===== src/rtl/alu_sliced_seq.sv =====
// Multi-cycle ALU: AND/OR/ADD/SLT over WIDTH bits, one SLICE-bit slice per clock, carry registered between slices.
// Latency N cycles (N+1 for SLT) from the start edge to done; start is ignored while busy.
module alu_sliced_seq #(
    parameter int WIDTH = 32,
    parameter int SLICE = 16
) (
    input  logic             clk,
    input  logic             rst,
    input  logic             start,
    input  logic [WIDTH-1:0] a,
    input  logic [WIDTH-1:0] b,
    input  logic             binv,
    input  logic             cin,
    input  logic [1:0]       sel,
    output logic             busy,
    output logic             done,
    output logic [WIDTH-1:0] result,
    output logic             co,
    output logic             ovf,
    output logic             zero
);
    localparam int N  = WIDTH / SLICE;
    localparam int KW = (N > 1) ? $clog2(N) : 1;
    localparam logic [KW-1:0] K_LAST = KW'(N - 1);

    typedef enum logic [1:0] {IDLE, RUN, FIX} state_t;

    state_t           state, state_nxt;
    logic [WIDTH-1:0] a_q, b_q;
    logic [1:0]       sel_q;
    logic             carry;
    logic [KW-1:0]    k;
    logic             sum_msb;

    logic [SLICE-1:0] a_s, b_s, s_out;
    logic [SLICE:0]   s_sum;
    logic [WIDTH-1:0] res_nxt;
    logic             c_msb, last, arith, slt_bit;

    // Slice datapath: one SLICE-bit adder/logic unit reused every RUN cycle.
    always_comb begin
        a_s     = a_q[k*SLICE +: SLICE];
        b_s     = b_q[k*SLICE +: SLICE];
        s_sum   = {1'b0, a_s} + {1'b0, b_s} + {{SLICE{1'b0}}, carry};
        c_msb   = a_s[SLICE-1] ^ b_s[SLICE-1] ^ s_sum[SLICE-1];
        last    = (k == K_LAST);
        arith   = sel_q[1];
        slt_bit = sum_msb ^ ovf;
        case (sel_q)
            2'b00:   s_out = a_s & b_s;
            2'b01:   s_out = a_s | b_s;
            default: s_out = s_sum[SLICE-1:0];
        endcase
        res_nxt = result;
        res_nxt[k*SLICE +: SLICE] = s_out;
    end

    always_ff @(posedge clk or posedge rst) begin
        if (rst) state <= IDLE;
        else     state <= state_nxt;
    end

    always_comb begin
        state_nxt = state;
        case (state)
            IDLE:    if (start) state_nxt = RUN;
            RUN:     if (last) state_nxt = (sel_q == 2'b11) ? FIX : IDLE;
            FIX:     state_nxt = IDLE;
            default: state_nxt = IDLE;
        endcase
    end

    assign busy = (state != IDLE);

    always_ff @(posedge clk or posedge rst) begin
        if (rst) begin
            a_q     <= '0;
            b_q     <= '0;
            sel_q   <= 2'b00;
            carry   <= 1'b0;
            k       <= '0;
            sum_msb <= 1'b0;
            done    <= 1'b0;
            result  <= '0;
            co      <= 1'b0;
            ovf     <= 1'b0;
            zero    <= 1'b0;
        end else begin
            done <= 1'b0;
            case (state)
                IDLE: begin
                    if (start) begin
                        a_q   <= a;
                        b_q   <= b ^ {WIDTH{binv}};
                        carry <= cin;
                        sel_q <= sel;
                        k     <= '0;
                    end
                end
                RUN: begin
                    result <= res_nxt;
                    carry  <= s_sum[SLICE];
                    if (!last) begin
                        k <= k + 1'b1;
                    end else begin
                        co      <= arith & s_sum[SLICE];
                        ovf     <= arith & (c_msb ^ s_sum[SLICE]);
                        sum_msb <= s_sum[SLICE-1];
                        // SLT finishes in FIX, where the sign/overflow correction is applied.
                        if (sel_q != 2'b11) begin
                            done <= 1'b1;
                            zero <= (res_nxt == '0);
                        end
                    end
                end
                FIX: begin
                    result <= {{(WIDTH-1){1'b0}}, slt_bit};
                    zero   <= ~slt_bit;
                    done   <= 1'b1;
                end
                default: ;
            endcase
        end
    end
endmodule


===== config.mk =====
export PLATFORM = asap7
export DESIGN_NAME = alu_sliced_seq
export DESIGN_NICKNAME = d
export VERILOG_FILES = /design/src/rtl/alu_sliced_seq.sv
export SDC_FILE = /design/constraint.sdc
export NUM_CORES = 1
export LEC_CHECK = 0
export BUFFER_PORTS_ARGS = -buffer_cell BUFx2_ASAP7_75t_R
export CAP_MARGIN = 30
export CELL_PAD_IN_SITES_DETAIL_PLACEMENT = 0
export CELL_PAD_IN_SITES_GLOBAL_PLACEMENT = 1
export CORE_MARGIN = 2
export CORE_UTILIZATION = 30
export CORNER = TC
export CTS_BUF_LIST = BUFx8_ASAP7_75t_R
export DETAILED_ROUTE_END_ITERATION = 8
export PLACE_DENSITY_LB_ADDON = 0.1
export SYNTH_ARGS = -nofsm -noshare
export SYNTH_HDL_FRONTEND = slang
export SYNTH_SLANG_ARGS = --single-unit

===== constraint.sdc =====
# times in ps, capacitances in fF
create_clock -name clk -period 683 [get_ports clk]
set_input_delay 34.15 -clock clk [delete_from_list [all_inputs] [get_ports clk]]
set_output_delay 34.15 -clock clk [all_outputs]
set_load 2 [all_outputs]

# Word-level counts from Yosys, hierarchy flattened

Index checks and enable logic that the tools add are counted.

Register bits: 107
Word-level logic and storage cells: 67

Reduce and logical (&&, ||, !) cells: 11
Equality and inequality tests: 8
Add/subtract/negate cells: 4
Bitwise logic cells: 10
Shift operators: 4
Mux-type cells: 18

Operators with widths:

| kind                       | count |
|---|---|
| $pmux W32 S2               | 1 |
| $shiftx A32 B6 Y16         | 2 |
| $neg A5 Y34                | 1 |
| $shift A16 B34 Y32 const A | 1 |
| $shiftx A16 B34 Y32        | 1 |
| $bwmux W32                 | 1 |
| $logic_not A32 Y1          | 1 |
| $pmux W16 S2               | 1 |
| $xor A32 B32 Y32           | 1 |
| $add A16 B16 Y17           | 1 |
| $add A17 B1 Y17            | 1 |
| $and A16 B16 Y16           | 1 |
| $or A16 B16 Y16            | 1 |
| $ne A2 B2 Y1 const B       | 4 |
| $pmux W1 S2                | 4 |
| $reduce_and A2 Y1          | 4 |
| $mux W1                    | 7 |
| $mux W2                    | 3 |
| $reduce_bool A2 Y1         | 3 |
| $eq A2 B1 Y1 const B       | 2 |
| $eq A2 B2 Y1 const B       | 2 |
| $logic_not A2 Y1           | 2 |
| $pmux W2 S2                | 1 |
| $xor A1 B1 Y1              | 4 |
| other kinds (4)            | 5 |

# Longest topological paths before layout

Gate-level depths: netlist (run 1).

Depth in word-level cells: 10
Mapped depth: 16
Mapped depth without buffers: 14

# Worst setup path before layout (run 1)

Ideal clock, no wire load.

Kind: reg-to-reg
Start point: register k
End point: register zero
Data arrival time: 560.4 ps
Buffers on the path: 2
Cell stages (with the launch flop): 16
Required time: 664.0 ps
Path slack: 103.6 ps
Path through: DFFASRHQNx1 -> BUFx2 -> BUFx3 -> OA21x2 -> FAx1 -> INVx1 -> FAx1 -> OR3x1 -> AND4x1 -> NOR2x1 -> XNOR2x2 -> AOI221x1 -> AND4x1 -> AND5x1 -> AND5x1 -> AO31x2

Word-level cells in the longest chain between the ends: 10
Elaborated cells between the ends (all ways): 17
Those cells by class: add/sub (3); eq/ne (1); shift (4); mux (5); bitwise (2); reduce/logical (2)

Ends and longest elaborated chain:

| what                                         | line   | text |
|---|---|---|
| start, declared                              | 32     | `logic [KW-1:0] k;` |
| start signal, assigned                       | 104    | `k <= k + 1'b1;` |
| $shiftx A32 B6 Y16, on equally long branches | 42, 43 |  |
| $add A16 B16 Y17                             | 44     | `s_sum = {1'b0, a_s} + {1'b0, b_s} + {{SLICE{1'b0}}, carry};` |
| $add A17 B1 Y17                              | 44     |  |
| $pmux W16 S2                                 | 49     | `case (sel_q)` |
| $shiftx A16 B34 Y32                          | 55     | `res_nxt[k*SLICE +: SLICE] = s_out;` |
| $bwmux W32                                   | 55     |  |
| $logic_not A32 Y1                            | 112    | `zero <= (res_nxt == '0);` |
| $mux W1                                      | 110    | `if (sel_q != 2'b11) begin` |
| $mux W1                                      | 103    | `if (!last) begin` |
| $pmux W1 S2                                  | 90     | `case (state)` |
| end signal, assigned                         | 112    |  |
| end signal, assigned                         | 118    | `zero <= ~slt_bit;` |
| end, declared                                | 20     | `output logic zero` |

Parallel ways exist; a longest one is shown, timed or not. The select of a mux whose other input is x is not followed.
A chain may end at the register's enable or synchronous reset.

# Final worst setup path (run 1)

Ends and elaborated chain as after synthesis.

==> impl_metrics.toml, run 1 <==
[synthesis]
synthCells = 897
synth-async-reset-ratio_pct = 100
synth_comb_area_leader = "compound AO/OA/AOI/OAI gates"
synthDistinctLibCells = 41
synth_xor_area_share_pct = 8.83
post_synth_instance_area_um2 = 122
ys.flop_type = "DFFASRHQNx1"
synth_fa_ha_area_share_pct = 1.31
yosys_warnings = 1
synth_compound_area_share_pct = 28.2
seq_area_frac_synth_pct = 33.3
ys_ff_latch = 107
avgSynthCellArea_um2 = 0.136
synthSimpleGateAreaFrac_pct = 22.1

[clock_network]
path_clk_slew_ps = 21
cts_resized = 0
numCtsBuffers = 9
clock_path_buffers = 2
h-tree-depth = 3
cts.sinks = 107
cts-root-buf = "BUFx8"
cts_setup_buffers = 0
cts_tree = "done"
insertion_delay_ps = 60

[layout]
fin_util_pct = 35.4
n_fill_cell = 2092
drive_above_1_share_pct = 41.4
stdcell_count = 1256
nets = 1178
final_cell_mix = "BUFx2 (143), DFFASRHQNx1 (107), TIEHIx1 (107)"
final_common_cell = "BUFx2"
n_antenna_cell = 0
syn_to_final_growth_pct = 14.9

[die]
die_h_um = 24.1
design.core.area_um2 = 395
start_util_pct = 30.8
io_pins = 108
fp.dieArea_um2 = 583
rows = 73
die_width_um = 24.1

[routing]
postRouteAntennaNets = 0
drt-initial-drc-count = 176
via_per_inst = 7.14
wl_m4_um = 217
drt-m2-wl_um = 1480
dr.pass1.iters = 4
wl_um = 3210
drcViolationCount = 0
wire_per_inst_um = 2.55
via_count = 8964
wl_m3_um = 1430

[sta]
fin_ws_ps = 90.1
fmax_mhz = 1690
finalClockSkew_ps = 5.09
rsz0062_at_grt = "no"
setup_viol = 0
hold_viol_final = 0
fin_crit_ps = 593
period_share_pct = 86.8
worstMarginPinSlew_ps = 204
timing.slew.headroom_pct = 36.3
drv_slew = 0
fin_setup_tns_ps = 0

[placed_design]
io_buffer_count = 107
place_ws_ps = 91.0
dp_cells = 1204
globalplace.congestion = 0.557
post-dp-hpwl_um = 2440

[global_route]
grt_usage_pct = 6.59
grt_pass1_wl_um = 4830
grt_max_degree = 85
grt_overflow = 0
grt_pass1_vias = 8067

[setup_path]
worst_path_largest_cell_delay_ps = 107
path_cells = "INVx2 -> AOI21x1 -> FAx1 -> INVx1 -> FAx1 -> OR3x1 -> AND4x1 -> NOR2x1 -> XNOR2x2 -> AOI221x1 -> AND4x1 -> AND5x1 -> AND5x1 -> AO31x2"
worstPathRequired_ps = 725
crit_buf_inv = 2
path_delay_family = "simple AND/OR/NAND/NOR gates"
end_kind = "flip-flop"
reg2reg_from = "k$_DFFE_PP0P_"
worstPathMaxFanout = 13
slowest_stage = "DFFASRHQNx1"
startpoint = "k$_DFFE_PP0P_"
crit_arrival_ps = 635
startpoint_type = "flip-flop"
path_class = "reg2reg"

[status]
outcome = "finished, final reports clean"

[job]
drv_cap = 0

[worst_hold_path]
worstHoldPathType = "in2async"
[cell families (layout without fill, tap and decap cells)]
kind of cell,after synthesis,in the layout
buf+inv,121,228
flops,107,107
xor+xnor,67,67
simple gates,291,291
fa+ha+maj,11,11
compound gates,299,299
other cells,1,107
[tightest hold or removal path, cell delays in order]
cell and delay (ps):
BUFx2 15, BUFx2 19, INVx3 39
[cell type report]
class | instances | area (µm²) | area share (%)
tap | 146 | 4.26 | 3.04
timing repair buffer | 155 | 11.6 | 8.33
multi-input combinational | 668 | 73.6 | 52.6
inverter | 57 | 2.54 | 1.81
clock buffer | 9 | 1.57 | 1.13
tie | 107 | 4.68 | 3.35
clock inverter | 7 | 1.02 | 0.730
sequential | 107 | 40.6 | 29.0
[final timing paths]
| kind | cells after the start | slack (ps) | endpoint |
|---|---|---|---|
| max | 14 | 90 | zero$_DFFE_PP0P_ |
| min | 3 | 10 | a_q[10]$_DFFE_PP0P_ |
| max reg2reg | 14 | 90 | zero$_DFFE_PP0P_ |
| min reg2reg | 1 | 59 | co$_DFFE_PP0P_ |
| max in group asynchronous | 4 | 552 | a_q[31]$_DFFE_PP0P_ |
| min in group clk | 4 | 11 | a_q[21]$_DFFE_PP0P_ |
[stage by stage]
step / cell area (µm²) / hold slack [ps]
2_1_floorplan: 126 / 40.0
3_3_place_gp: 135 / 57.6
3_5_place_dp: 135 / 58.5
4_1_cts: 140 / 2.32
5_1_grt: 140 / 5.53
6_report: 140 / 10.5
[synthesized netlist by cell type, types with 5 or more instances]
master / n / area, µm²
NOR2x1: 24 / 2.10
MAJx2: 9 / 1.18
XOR2x2: 40 / 6.42
AND3x1: 18 / 1.57
AO32x1: 23 / 2.68
OR2x2: 24 / 2.10
BUFx3: 11 / 0.962
NOR3x1: 8 / 1.28
OAI21x1: 11 / 1.28
DFFASRHQNx1: 107 / 40.6
OR3x1: 27 / 2.36
AND4x1: 12 / 1.22
OA22x2: 12 / 1.75
OA211x2: 14 / 1.63
AO21x1: 67 / 5.86
AO22x1: 7 / 0.919
XNOR2x2: 27 / 4.33
OAI22x1: 26 / 3.79
AOI21x1: 21 / 2.45
INVx1: 57 / 2.49
OA21x2: 93 / 9.49
AND2x2: 56 / 4.90
BUFx2: 50 / 3.65
NAND3x1: 5 / 0.802
AND5x1: 8 / 0.933
AOI22x1: 6 / 0.875
NAND2x1: 103 / 9.01
[repair_timing]
action,4_1_cts,5_1_grt
endpoints found under the setup margin,0,0
endpoints found under the hold margin,35,1
hold buffers,35,1
[state kept, by name (all words and copies together) (netlist names)]
name / cells
a_q: 32
b_q: 32
carry: 1
co: 1
done: 1
k: 1
ovf: 1
result: 32
sel_q: 2
state: 2
sum_msb: 1
zero: 1
[metal layers]
layer	vias up	part of all wire, %	global-route usage, %
M3	355	44	12.0
M1	3440	-	-
M6	0	0	0
M2	5113	46	16.5
M5	0	2.5	1.64
M7	-	0	0
M4	56	6.8	2.15
Power of run 1 is left out: the tool's default activity adds up to more than one toggle a clock period on the data nets, which glitch-free logic cannot reach.
==> inputs of run 2 (changes only) <==
- CORE_MARGIN: 2 -> 0.5
- HOLD_SLACK_MARGIN: default -> 15.0
==> run 2 against run 1 <==
  * Sequential share of layout area is 0.53 points lower
  * Routed wire length is 4.6% lower
  * Critical endpoint unchanged
  * Worst setup slack better by 1.6 ps
  * Maximum frequency is 0.28% higher
  * First-iteration DRC count is 23% higher
  * Core utilization is 0.074 points higher
  * Largest cell class unchanged
  * Die area is 23% lower
  * Highest routed layer unchanged
  * Non-clock buffer count is 40 higher
  * Clock skew is 0.056 ps lower
  * Clock-buffer cell count is 1 higher
  * Register-to-register slack better by 2 ps
  * Final cell count is 3.3% higher
==> impl_metrics.toml, run 2 (synthesized netlist as in run 1, its figures left out) <==
[routing]
wl_m4_um = 127
drcViolationCount = 0
postRouteAntennaNets = 0
routed.top_layer = "M5"
via_per_inst = 7.11
drt-m2-wl_um = 1430
dr.pass1.iters = 4
drt-initial-drc-count = 216
wire_per_inst_um = 2.36
via_count = 9227
wl_um = 3060
wl_m3_um = 1450

[global_route]
grt_pass1_wl_um = 4750
grt_overflow = 0
grt_max_degree = 88
grt_pass1_vias = 8581
grt_usage_pct = 8.48

[sta]
fin_crit_ps = 591
timing.slew.headroom_pct = 27.3
rsz0062_at_grt = "no"
setup_viol = 0
hold_viol_final = 0
period_share_pct = 86.6
fin_setup_tns_ps = 0
fmax_mhz = 1690
drv_slew = 0
worstMarginPinSlew_ps = 233
whs_ps = 17.5
finalClockSkew_ps = 5.04

[layout]
drive_above_1_share_pct = 43.1
syn_to_final_growth_pct = 17.1
n_antenna_cell = 0
final_common_cell = "BUFx2"
nets = 1218
largestRegisters = "a_q: 32 flops, b_q: 32 flops, result: 32 flops"
n_fill_cell = 2061
final_area_um2 = 142
final_cell_mix = "BUFx2 (183), DFFASRHQNx1 (107), TIEHIx1 (107)"
fin_util_pct = 35.5

[setup_path]
worstPathRequired_ps = 726
path_class = "reg2reg"
path_delay_family = "simple AND/OR/NAND/NOR gates"
end_kind = "flip-flop"
ff2ff_setup_slack_ps = 92
worstPathMaxFanout = 65
crit_buf_inv = 2
path_cells = "INVx2 -> BUFx6f -> NAND2x1 -> OA21x2 -> FAx1 -> OR3x1 -> AND4x1 -> NOR2x1 -> XNOR2x2 -> AOI221x1 -> AND4x1 -> AND5x1 -> AND5x1 -> AO31x2"
worst_path_largest_cell_delay_ps = 96
startpoint_type = "flip-flop"
crit_arrival_ps = 635
slowest_stage = "DFFASRHQNx1"

[placed_design]
globalplace.congestion = 0.553
post-dp-hpwl_um = 2250
io_buffer_count = 107
postPlaceCellArea_um2 = 135

[die]
io_pins = 108
rows = 74
die_width_um = 21.1
die_h_um = 21.1
start_util_pct = 30.3
fp.dieArea_um2 = 447
design.core.area_um2 = 401

[worst_hold_path]
worstHoldPathType = "in2async"

[clock_network]
cts.sinks = 107
path_clk_slew_ps = 20
h-tree-depth = 3
numCtsBuffers = 9
cts_setup_buffers = 0
cts_tree = "done"
clock_path_buffers = 2
insertion_delay_ps = 60
cts-root-buf = "BUFx8"

[status]
outcome = "finished, final reports clean"

[job]
drv_cap = 0
run 2: cell count changes in the layout (fill, tap and decap cells not counted), sizes merged:
cell / previous run / this run
CKINVDC: 2 / 0
BUF: 164 / 205
INV: 62 / 63
run 2: layout make-up:
type	count	area, µm²	area share (%)
Tie cell	107	4.68	3.29
Inverter	57	2.54	1.78
Sequential cell	107	40.6	28.5
Tap cell	148	4.32	3.03
Multi-Input combinational cell	668	73.6	51.6
Clock inverter	6	0.408	0.287
Clock buffer	10	1.75	1.23
Timing Repair Buffer	195	14.6	10.3
run 2: worst paths after layout:
path / startpoint / cells after the start / endpoint
setup / recovery: k$_DFFE_PP0P_ / 14 / zero$_DFFE_PP0P_
hold / removal: rst / 3 / b_q[9]$_DFFE_PP0P_
setup reg to reg: k$_DFFE_PP0P_ / 14 / zero$_DFFE_PP0P_
hold reg to reg: co$_DFFE_PP0P_ / 1 / co$_DFFE_PP0P_
max in group asynchronous: rst / 4 / result[9]$_DFFE_PP0P_
min in group clk: b[14] / 3 / b_q[14]$_DFFE_PP0P_
run 2: per-layer routing:
layer	global-route usage, %	vias up
M4	1.71	55
M2	21.7	5344
M3	16.1	308
M6	0	0
M5	1.99	0
M1	-	3520
M7	0	-
run 2: metrics by stage:
step                setup slack [ps]  std cells
global route                    67.5       1298
floorplan                        104       1003
detailed placement              90.8       1206
CTS                             85.9       1296
finish                          91.7       1298
global placement                 103       1206
run 2: repair_timing:
| item | CTS | global route |
|---|---|---|
| hold buffers | 74 | 2 |
| gates resized for setup | 0 | 0 |
| hold endpoints to repair | 46 | 2 |
run 2: worst register-to-register path, delay by kind of cell, from the launching register on:
| kind | cells | stage delay (ps) |
|---|---|---|
| XOR/XNOR | 1 | 31 |
| flip-flops | 1 | 96 |
| adder cells (fa/ha/maj) | 1 | 51 |
| AND/OR/NAND/NOR | 7 | 249 |
| AO/OA/AOI/OAI | 3 | 77 |
| buffers and inverters | 2 | 72 |
Power of run 2 is left out for the same reason.
